## config.mk

```make
export PLATFORM = asap7
export DESIGN_NAME = vga_text_renderer
export DESIGN_NICKNAME = d
export VERILOG_FILES = /design/src/rtl/vga_text_renderer.sv
export SDC_FILE = /design/constraint.sdc
export NUM_CORES = 1
export LEC_CHECK = 0
export ABC_AREA = 1
export BUFFER_PORTS_ARGS = -buffer_cell BUFx2_ASAP7_75t_R
export CAP_MARGIN = 5
export CORE_MARGIN = 1
export CORE_UTILIZATION = 40
export CORNER = WC
export CTS_CLUSTER_DIAMETER = 20
export DETAILED_ROUTE_END_ITERATION = 8
export HOLD_SLACK_MARGIN = 15.0
export PLACE_DENSITY = 0.72
export REMOVE_ABC_BUFFERS = 1
export SYNTH_ARGS = -nofsm -noshare
export SYNTH_HDL_FRONTEND = slang
export SYNTH_SLANG_ARGS = --single-unit
export TNS_END_PERCENT = 1
```

## constraint.sdc

```tcl
# times in ps, capacitances in fF
create_clock -name clk108 -period 810 [get_ports clk108]
set_clock_uncertainty 20 [all_clocks]
set_input_delay 162 -clock clk108 [delete_from_list [all_inputs] [get_ports clk108]]
set_output_delay 162 -clock clk108 [all_outputs]
set_load 10 [all_outputs]
```

## src/rtl/vga_text_renderer.sv

```systemverilog
// vga_text_renderer: four-stage text-mode pixel pipeline behind the 1280x1024 VGA sync generator.
// Maps line/column to text-buffer and font-ROM lookups, then emits palette RGB with syncs delayed to match.
module vga_text_renderer #(
  parameter int H_ACTIVE   = 1280,
  parameter int V_ACTIVE   = 1024,
  parameter int BLINK_BITS = 5
) (
  input  logic        clk108,
  input  logic        reset,
  input  logic [11:0] line,
  input  logic [11:0] column,
  input  logic        hsync_in,
  input  logic        vsync_in,
  output logic [13:0] char_addr,
  input  logic [15:0] char_data,
  output logic [11:0] font_addr,
  input  logic [7:0]  font_data,
  input  logic        cursor_en,
  input  logic [5:0]  cursor_row,
  input  logic [7:0]  cursor_col,
  output logic [3:0]  red,
  output logic [3:0]  green,
  output logic [3:0]  blue,
  output logic        hsync,
  output logic        vsync
);

  localparam logic [11:0] H_LIMIT = 12'(H_ACTIVE);
  localparam logic [11:0] V_LIMIT = 12'(V_ACTIVE);

  // Per-pixel side information that travels alongside the memory lookups.
  typedef struct packed {
    logic       active;
    logic [2:0] col3;
    logic [3:0] row4;
    logic       cur;
    logic       hs;
    logic       vs;
  } stage_t;

  localparam stage_t STAGE_RESET = '{
    active: 1'b0,
    col3:   3'd0,
    row4:   4'd0,
    cur:    1'b0,
    hs:     1'b1,
    vs:     1'b1
  };

  function automatic logic [3:0] chan_level(input logic intense, input logic on);
    if (intense) return on ? 4'hF : 4'h5;
    else         return on ? 4'hA : 4'h0;
  endfunction

  // 16-colour palette, index bits {I,R,G,B}; index 6 is dimmed to brown.
  function automatic logic [11:0] palette_rgb(input logic [3:0] idx);
    logic [3:0] r;
    logic [3:0] g;
    logic [3:0] b;
    r = chan_level(idx[3], idx[2]);
    g = chan_level(idx[3], idx[1]);
    b = chan_level(idx[3], idx[0]);
    if (idx == 4'd6) g = 4'h5;
    return {r, g, b};
  endfunction

  logic [5:0]            crow;
  logic [7:0]            ccol;
  logic                  pix_active;
  logic                  cursor_hit;
  logic                  blink_on;
  logic                  vs_fall;
  logic [BLINK_BITS-1:0] frame_cnt;

  stage_t      s1_next;
  stage_t      s1;
  stage_t      s2;
  stage_t      s3;
  logic [3:0]  s2_fg;
  logic [3:0]  s2_bg;
  logic [3:0]  s3_fg;
  logic [3:0]  s3_bg;
  logic        pix;
  logic [11:0] rgb_next;
  logic [11:0] rgb;

  assign crow = line[9:4];
  assign ccol = column[10:3];

  // crow*160 as two shifts; max 63*160+255 fits in 14 bits, so no wrap outside the active area.
  assign char_addr = {1'b0, crow, 7'b0} + {3'b0, crow, 5'b0} + {6'b0, ccol};

  assign pix_active = (column < H_LIMIT) && (line < V_LIMIT);
  assign cursor_hit = (crow == cursor_row) && (ccol == cursor_col);
  assign blink_on   = ~frame_cnt[BLINK_BITS-1];
  assign vs_fall    = s1.vs & ~vsync_in;

  always_comb begin
    s1_next = STAGE_RESET;
    s1_next.active = pix_active;
    s1_next.col3   = column[2:0];
    s1_next.row4   = line[3:0];
    s1_next.cur    = cursor_hit && cursor_en && blink_on;
    s1_next.hs     = hsync_in;
    s1_next.vs     = vsync_in;
  end

  always_ff @(posedge clk108 or posedge reset) begin
    if (reset) begin
      frame_cnt <= '0;
    end else if (vs_fall) begin
      frame_cnt <= frame_cnt + {{(BLINK_BITS-1){1'b0}}, 1'b1};
    end
  end

  // S1: side info captured while the text RAM registers char_addr.
  always_ff @(posedge clk108 or posedge reset) begin
    if (reset) begin
      s1 <= STAGE_RESET;
    end else begin
      s1 <= s1_next;
    end
  end

  // S2: text word arrives; launch the font lookup and keep the colour indices.
  always_ff @(posedge clk108 or posedge reset) begin
    if (reset) begin
      s2        <= STAGE_RESET;
      s2_fg     <= 4'd0;
      s2_bg     <= 4'd0;
      font_addr <= 12'd0;
    end else begin
      s2        <= s1;
      s2_fg     <= char_data[11:8];
      s2_bg     <= char_data[15:12];
      font_addr <= {char_data[7:0], s1.row4};
    end
  end

  // S3: font ROM access in flight.
  always_ff @(posedge clk108 or posedge reset) begin
    if (reset) begin
      s3    <= STAGE_RESET;
      s3_fg <= 4'd0;
      s3_bg <= 4'd0;
    end else begin
      s3    <= s2;
      s3_fg <= s2_fg;
      s3_bg <= s2_bg;
    end
  end

  // Cursor is an underline on the bottom two glyph rows.
  always_comb begin
    pix = font_data[3'd7 - s3.col3];
    if (s3.cur && (s3.row4 >= 4'd14)) pix = 1'b1;
    rgb_next = s3.active ? palette_rgb(pix ? s3_fg : s3_bg) : 12'h000;
  end

  // S4: output register, colour and sync leave together.
  always_ff @(posedge clk108 or posedge reset) begin
    if (reset) begin
      rgb   <= 12'h000;
      hsync <= 1'b1;
      vsync <= 1'b1;
    end else begin
      rgb   <= rgb_next;
      hsync <= s3.hs;
      vsync <= s3.vs;
    end
  end

  assign red   = rgb[11:8];
  assign green = rgb[7:4];
  assign blue  = rgb[3:0];

endmodule

```

==> results.yml, run 1 <==
setup_path:
  critPathCaptureType: "output pin"
  path_class: "input port to output pin"
  crit_fanout: 3
  cp.arrival_ps: 603
  cp.required_ps: 628
  critPathLaunchType: "input port"
sta:
  finalCritPeriodShare_pct: 96.9
  setup_tns_ps: 0
  slew_violations: 0
  clock.fmax_mhz: 1270
  slew_headroom_pct: 32.1
  min_period_ps: 785
  worst_pin_slew_ps: 217
  finalHoldViolations: 0
  setup_viol_count_final: 0
clocking:
  cts_tree: "built"
  cts_buffers: 9
  cts_sinks: 68
  cts_buffer_depth: 2
  clk_pin_slew_ps: 60
  hold_buffers: 0
  htree_levels: 3
  insertion_delay_ps: 97
  cts_root_buf: "BUFx2"
die:
  start_util_pct: 40.8
  die_area_um2: 155
  die_h_um: 12.4
  coreArea_um2: 107
  die_w_um: 12.4
  rows: 38
  pin_count: 107
route:
  vias_per_cell: 4.96
  first_pass_iters: 2
  ant_nets: 0
  routed-wl-m4_um: 103
  wl_per_cell_um: 1.27
  drt_iter0_markers: 40
  wl_um: 669
  wl_m2_um: 198
  routed-wl-m3_um: 328
  drcViolationCount: 0
  num_vias: 2609
logic_synthesis:
  ys_seq_elements: 68
  syn-instance-count: 273
  synth.distinct_cells: 31
  syn_area_per_cell_um2: 0.160
  synth-seq-area-share_pct: 59.0
  yosys_warnings: 1
  synth_async_sr_flop_share_pct: 100
  post-synth-top-area-cell: "DFFASRHQNx1"
  synth-main-ff-cell: "DFFASRHQNx1"
  synth_top_area_share_pct: 59.0
  netlist_area_um2: 43.7
  ys_top_cells_by_area: "DFFASRHQNx1 59%, INVx1 7.7%, XOR2x2 4.0%"
run:
  maxCapViolations: 0
grt:
  grt_max_degree: 47
  grt_pass1_wl_um: 1120
  grt_pass1_vias: 2846
  grtUsageTotal_pct: 5.69
  grt.overflow.total: 0
finish:
  design_area_um2: 57.2
  drive_above_1_share_pct: 38.2
  area_growth_pct: 31.0
  nNetsFinal: 515
  diodes: 0
placed_design:
  place_hpwl_um: 571
  dpl_cell_area_um2: 55.2
  portBuffers: 106
  routabilityCongestion: 0.545
run_status:
  status: "finished, final reports clean"
min_path:
  worstHoldPathType: "flop to flop"
pwr:
  p_leak_nw: 474
  powerDensity_nw_per_um2: 2910
  ir_drop_mv: 0.877
## area by class of cell
class                      instances  area [µm²]
fill                             573        49.7
sequential                        68        25.8
multi-input combinational        107        12.7
timing repair buffer             113        8.34
inverter                          78        3.53
tie                               68        2.97
tap                               76        2.22
clock buffer                      10       0.860
clock inverter                     6       0.758
## placed cells by master, fill, tap and decap left out
master,count
TIEHIx1,68
NOR2x1,20
AND5x1,2
XNOR2x2,8
MAJx2,1
AND3x1,1
NOR2x2,2
FAx1,3
OAI22x1,2
INVx4,4
BUFx10,1
NAND2x1,10
NAND3x1,1
XOR2x2,11
BUFx3,2
AOI22x1,3
AND2x2,8
OA22x2,2
OR3x1,3
AOI221x1,1
AO21x1,2
INVx3,2
INVx5,1
OA21x2,3
DFFASRHQNx1,68
NAND2x2,1
OAI21x1,7
OR2x6,1
AOI21x1,12
CKINVDCx5p33,1
AND2x4,1
BUFx6f,1
BUFx2,119
INVx2,3
AND4x1,2
INVx1,73
## power by group
part / total, W / internal [W] / leakage [nW] / switching [W]
clock network: 0.0000453 / 0.0000162 / 21.7 / 0.0000290
logic: 0.0000506 / 0.0000197 / 289 / 0.0000305
registers: 0.0000707 / 0.0000674 / 163 / 0.00000317
total: 0.000167 / 0.000103 / 474 / 0.0000627
## cells by family after synthesis
logic type / Yosys count / synth area share (%)
xor+xnor: 19 / 6.98
compound gates: 32 / 8.98
other cells: 1 / 0.100
flops: 68 / 59.0
simple gates: 52 / 11.5
fa+ha+maj: 4 / 1.70
buf+inv: 97 / 11.7
## critical path, stage by stage
cell    delay (ps)
BUFx2           27
INVx2           17
FAx1           104
INVx1           28
NOR2x1          32
FAx1            44
INVx1           28
AO21x1          37
OA21x2          37
XOR2x2          51
BUFx6f          34
## through the flow
stage                     cells  setup WS [ps]  hold WS (ps)  utilization, %  power [W]
final                       526           25.0          33.5            53.5   0.000167
after global routing        526          -1.02          18.8            53.5   0.000173
after CTS                   523           2.67          26.9            53.2   0.000168
after detailed placement    507          -6.58          47.6            51.6   0.000123
after global placement      507           9.01          47.2            51.6   0.000122
after floorplan             321           54.2          47.2               -   0.000109
## registers in the layout (all words and copies together) (netlist names), 5 cells and up
| signal | flops |
|---|---|
| s2 | 10 |
| rgb | 5 |
| font_addr | 9 |
| s1 | 11 |
| s3 | 10 |
| frame_cnt | 5 |
## worst paths after layout
kind                       cells after the start  slack, ps             to  startpoint
min in group asynchronous                      2         88   frame_cnt[1]       reset
max in group asynchronous                      3        501       s2_bg[3]       reset
hold / removal                                 1         34          vsync       s3[0]
hold reg to reg                                1         34          vsync       s3[0]
setup / recovery                              11         25  char_addr[11]     line[4]
setup reg to reg                               9        323         rgb[6]       s3[7]
## synth_stat cells, types with 2 or more instances
library cell,n
AND2x2,8
AND4x1,2
AND5x1,2
AO21x1,2
AOI21x1,12
AOI22x1,3
BUFx2,17
DFFASRHQNx1,68
FAx1,3
INVx1,77
NAND2x1,10
NOR2x1,20
NOR2x2,2
OA21x2,3
OA22x2,2
OAI21x1,7
OAI22x1,2
OR3x1,3
XNOR2x2,8
XOR2x2,11
## repair_timing
item | 4_1_cts | 5_1_grt
resized for setup | 2 | 6
endpoints found under the hold margin | 0 | 0
setup buffers | 0 | 3
pin swaps | 1 | 3
endpoints found under the setup margin | 1 | 2
## routing by layer
metal,track usage [%],part of all wire [%]
M5,2.23,5.8
M7,0,0
M6,0,0
M2,9.21,30
M4,4.68,15
M3,11.9,49
(Power assumes the default switching activity.)
==> run 2: changes to the inputs <==
--- a/config.mk
+++ b/config.mk
@@ -14,7 +14,7 @@
 export CTS_CLUSTER_DIAMETER = 20
 export DETAILED_ROUTE_END_ITERATION = 8
 export HOLD_SLACK_MARGIN = 15.0
-export PLACE_DENSITY = 0.72
+export PLACE_DENSITY = 0.68
 export REMOVE_ABC_BUFFERS = 1
 export SYNTH_ARGS = -nofsm -noshare
 export SYNTH_HDL_FRONTEND = slang
==> run 2 against run 1 <==
  * Final area fell by 0.33%
  * Sequential share of layout area grew 0.15 points
  * Critical endpoint unchanged
  * Global-route usage fell by 0.18 points
  * Cell count is 0.19% lower
  * Critical path type unchanged
  * First-iteration DRC count increased by 10%
  * Wire length is 1.9% lower
==> results.yml, run 2 (synthesis gave the netlist of run 1 again) <==
setup_path:
  crit_fanout: 2
  path_class: "input port to output pin"
  critPathLaunchType: "input port"
  cp.arrival_ps: 608
  cp.required_ps: 628
  rrSetupSlack_ps: 322
  worstReg2RegEnd: "rgb[6]"
  critPathCaptureType: "output pin"
  r2r_start: "s3[7]"
  reg2reg_depth: 9
route:
  wl_per_cell_um: 1.25
  ant_nets: 0
  num_vias: 2587
  vias_per_cell: 4.93
  drt_iter0_markers: 44
  wl_um: 656
  drcViolationCount: 0
  first_pass_iters: 3
die:
  die_w_um: 12.4
  pin_count: 107
  die_area_um2: 155
  coreArea_um2: 107
  start_util_pct: 40.8
  die_h_um: 12.4
  rows: 38
min_path:
  hold_depth: 1
  worst_hold_path.endpoint: "s3[7]"
  worstHoldPathType: "flop to flop"
  min_from: "s2[7]"
clocking:
  cts_tree: "built"
  insertion_delay_ps: 97
  hold_buffers: 0
  htree_levels: 3
  cts_root_buf: "BUFx2"
  cts_buffer_depth: 2
  cts_sinks: 68
  clk_pin_slew_ps: 57
  cts_buffers: 9
finish:
  most-common-layout-cells: "119 x BUFx2, 76 x INVx1, 68 x DFFASRHQNx1, 68 x TIEHIx1, 20 x NOR2x1"
  final_common_cell: "BUFx2"
  finish.utilization_pct: 53.3
  area_growth_pct: 30.6
  drive_above_1_share_pct: 37.4
  top_register: "s1"
  largest_register_ffs: 11
  diodes: 0
  nNetsFinal: 514
  top_regs: "s1: 11 flops, s2: 10 flops, s3: 10 flops"
sta:
  setup_viol_count_final: 0
  slew_headroom_pct: 26.9
  clock.fmax_mhz: 1270
  worst_pin_slew_ps: 234
  finalCritPeriodShare_pct: 97.6
  min_period_ps: 790
  finalHoldViolations: 0
  whs_ps: 33.9
  slew_violations: 0
pwr:
  powerDensity_nw_per_um2: 2990
  ir_drop_mv: 1.02
  p_leak_nw: 475
grt:
  grtUsageTotal_pct: 5.52
  grt_pass1_wl_um: 1100
  grt.overflow.total: 0
  grt_max_degree: 52
  grt_pass1_vias: 2774
run_status:
  status: "finished, final reports clean"
run:
  maxCapViolations: 0
placed_design:
  place_hpwl_um: 549
  routabilityCongestion: 0.522
  portBuffers: 106
## run 2: cell count changes in the layout (fill, tap and decap cells not counted), sizes merged
cell and change:
BUF +1, CKINVDC -1, INV -1
## run 2: stage by stage
step	setup slack (ps)	instance area, µm²	cells	setup TNS [ps]	power, W
finish	19.8	57.0	525	0	0.000170
global route	-0.325	57.0	525	-0.325	0.000177
CTS	2.88	56.9	524	0	0.000171
detailed placement	3.79	55.3	508	0	0.000122
global placement	15.4	55.3	508	0	0.000122
floorplan	54.2	45.0	321	0	0.000109
## run 2: where the power goes
part	internal [W]	leakage, nW	switching [W]	total (W)
Sequential	0.0000674	163	0.00000306	0.0000707
Clock	0.0000221	25.9	0.0000272	0.0000493
Combinational	0.0000195	285	0.0000305	0.0000503
## run 2: how the worst max path moves through the flow
stage,start,to,cells past startpoint
after CTS,line[4],char_addr[11],11
after global placement,line[4],char_addr[11],11
after global routing,line[6],char_addr[11],11
after floorplan,line[6],char_addr[11],9
final,line[6],char_addr[11],11
after detailed placement,line[4],char_addr[11],11
## run 2: area by class of cell
cell class / count / area, µm²
Tie cell: 68 / 2.97
Fill cell: 581 / 49.9
Timing Repair Buffer: 112 / 8.22
Tap cell: 76 / 2.22
Sequential cell: 68 / 25.8
Inverter: 78 / 3.48
Clock inverter: 4 / 0.350
Clock buffer: 12 / 1.24
Multi-Input combinational cell: 107 / 12.7
## run 2: timing repair
| item | 4_1_cts | 5_1_grt |
|---|---|---|
| gates resized for setup | 0 | 3 |
| setup buffers | 0 | 1 |
| setup endpoints to repair | 0 | 2 |
## run 2: critical path, stage by stage
cell,delay (ps)
BUFx2,23
INVx1,22
FAx1,109
INVx1,29
NOR2x1,29
FAx1,41
INVx1,30
AO21x1,36
OA21x2,37
XOR2x2,49
BUFx4f,40
## run 2: per-layer routing
| metal | GRT usage [%] | vias up | wire (µm) |
|---|---|---|---|
| M1 | - | 1049 | - |
| M3 | 10.1 | 128 | 292 |
| M4 | 3.42 | 67 | 75 |
| M7 | 0 | - | 0 |
| M5 | 3.89 | 0 | 66 |
| M6 | 0 | 0 | 0 |
| M2 | 10.2 | 1343 | 222 |
==> run 3: changes to the inputs <==
==> constraint.sdc (replaced) <==
# times in ps, capacitances in fF
create_clock -name clk108 -period 840 [get_ports clk108]
set_clock_uncertainty 20 [all_clocks]
set_input_delay 168 -clock clk108 [delete_from_list [all_inputs] [get_ports clk108]]
set_output_delay 168 -clock clk108 [all_outputs]
set_load 10 [all_outputs]
==> run 3 against run 2 <==
  * Hold slack better by 3.2 ps
  * Sequential power is 3.5% lower
  * Via count stayed put
  * Final area hardly changed
  * Global-route usage is 0.25 points higher
  * Die area stayed put
  * Sequential share of layout area hardly changed
  * Sequential cell count stayed put
  * Register-to-register slack better by 32 ps
  * Non-clock buffer count is 2 lower
  * Combinational power is 4.8% lower
  * Utilization hardly changed
  * Critical path type unchanged
  * Largest cell class unchanged
==> results.yml, run 3 (synthesis gave the netlist of run 1 again) <==
run_status:
  status: "finished, final reports clean"
clocking:
  cts_sinks: 68
  htree_levels: 3
  cts_buffer_depth: 2
  hold_buffers: 0
  cts_tree: "built"
  insertion_delay_ps: 96
  cts_root_buf: "BUFx2"
  cts_buffers: 9
  clk_pin_slew_ps: 57
sta:
  slew_headroom_pct: 30.6
  finalHoldViolations: 0
  worst_pin_slew_ps: 222
  slew_violations: 0
  min_period_ps: 817
  finalCritPeriodShare_pct: 97.2
  setup_viol_count_final: 0
  clock.fmax_mhz: 1220
setup_path:
  critPathLaunchType: "input port"
  critPathCaptureType: "output pin"
  r2r_start: "s3[7]"
  cp.required_ps: 652
  path_class: "input port to output pin"
  reg2reg_depth: 9
  rrSetupSlack_ps: 354
  crit_fanout: 3
  crit_path_start: "column[10]"
  cp.arrival_ps: 629
  worstReg2RegEnd: "rgb[6]"
  crit_end: "char_addr[12]"
finish:
  design_area_um2: 57.0
  diodes: 0
  finish.utilization_pct: 53.3
  nFillCells: 601
  multi_input_area_um2: 12.7
  largest_register_ffs: 11
  nNetsFinal: 512
  most-common-layout-cells: "118 x BUFx2, 76 x INVx1, 68 x DFFASRHQNx1, 68 x TIEHIx1, 20 x NOR2x1"
  final_common_cell: "BUFx2"
  area_growth_pct: 30.5
  drive_above_1_share_pct: 37.1
  final_cell_count_no_fill: 523
  top_regs: "s1: 11 flops, s2: 10 flops, s3: 10 flops"
  top_register: "s1"
  register_area_um2: 25.8
grt:
  grt_pass1_vias: 2793
  grt_pass1_wl_um: 1140
  grt_max_degree: 36
  grtUsageTotal_pct: 5.76
  grt.overflow.total: 0
die:
  die_w_um: 12.4
  pin_count: 107
  coreArea_um2: 107
  die_h_um: 12.4
  die_area_um2: 155
  rows: 38
  start_util_pct: 40.8
route:
  ant_nets: 0
  drcViolationCount: 0
  first_pass_iters: 2
  vias_per_cell: 4.95
  wl_um: 664
  wl_per_cell_um: 1.27
  drt_iter0_markers: 59
  num_vias: 2587
placed_design:
  place_hpwl_um: 560
  dpl_cell_area_um2: 55.1
  routabilityCongestion: 0.518
  dp_cells: 505
  portBuffers: 106
run:
  maxCapViolations: 0
pwr:
  p_total_w: 0.000163
  powerDensity_nw_per_um2: 2870
  ir_drop_mv: 0.921
  p_leak_nw: 471
min_path:
  hold_depth: 1
  worstHoldPathType: "flop to flop"
==> run 3: cell count changes in the layout (fill, tap and decap cells not counted), sizes merged <==
cell / change
CKINVDC: +1
BUF: -3
==> run 3: through the flow <==
step                      setup TNS, ps  hold slack [ps]  setup WS [ps]
after floorplan                       0             47.2           72.2
after global placement                0             47.5           16.3
after detailed placement              0             47.7           2.84
after CTS                             0             36.7           1.53
after global routing             -0.762             27.2         -0.762
final                                 0             37.1           23.1
==> run 3: worst min path at each step <==
stage | from | endpoint | slack, ps
floorplan | s1[6] | font_addr[3] | 47
global placement | s2[1] | s3[1] | 48
detailed placement | s3[0] | vsync | 48
CTS | s1[9] | s2[9] | 37
global route | char_data[0] | font_addr[4] | 27
finish | s1[9] | s2[9] | 37
==> run 3: timing repair <==
item,4_1_cts,5_1_grt
setup buffers,0,2
endpoints found under the setup margin,0,2
gates resized for setup,0,1
==> run 3: area by class of cell <==
| type | count | share of cell area (%) |
|---|---|---|
| sequential | 68 | 45.2 |
| tie | 68 | 5.22 |
| clock inverter | 5 | 1.23 |
| inverter | 78 | 6.11 |
| tap | 76 | 3.89 |
| timing repair buffer | 110 | 14.1 |
| clock buffer | 11 | 1.87 |
| multi-input combinational | 107 | 22.4 |
==> run 3: critical path, cell delays in order <==
cell and delay (ps):
BUFx2 27, INVx1 26, FAx1 110, INVx1 28, NOR2x1 29, MAJx2 50
OA21x2 41, NAND2x1 21, OAI21x1 20, XOR2x2 50, BUFx2 57
==> run 3: metal layers <==
layer | wire length, µm | share of wire, % | global-route usage (%)
M2 | 223 | 34 | 11.0
M6 | 0 | 0 | 0
M4 | 75 | 11 | 3.47
M3 | 286 | 43 | 10.4
M7 | 0 | 0 | 0
M5 | 79 | 12 | 4.00
==> run 3: report_power, final <==
| part | internal, W | total (W) | switching [W] |
|---|---|---|---|
| logic | 0.0000185 | 0.0000479 | 0.0000291 |
| registers | 0.0000650 | 0.0000682 | 0.00000307 |
| clock network | 0.0000193 | 0.0000473 | 0.0000280 |
| total | 0.000103 | 0.000163 | 0.0000602 |
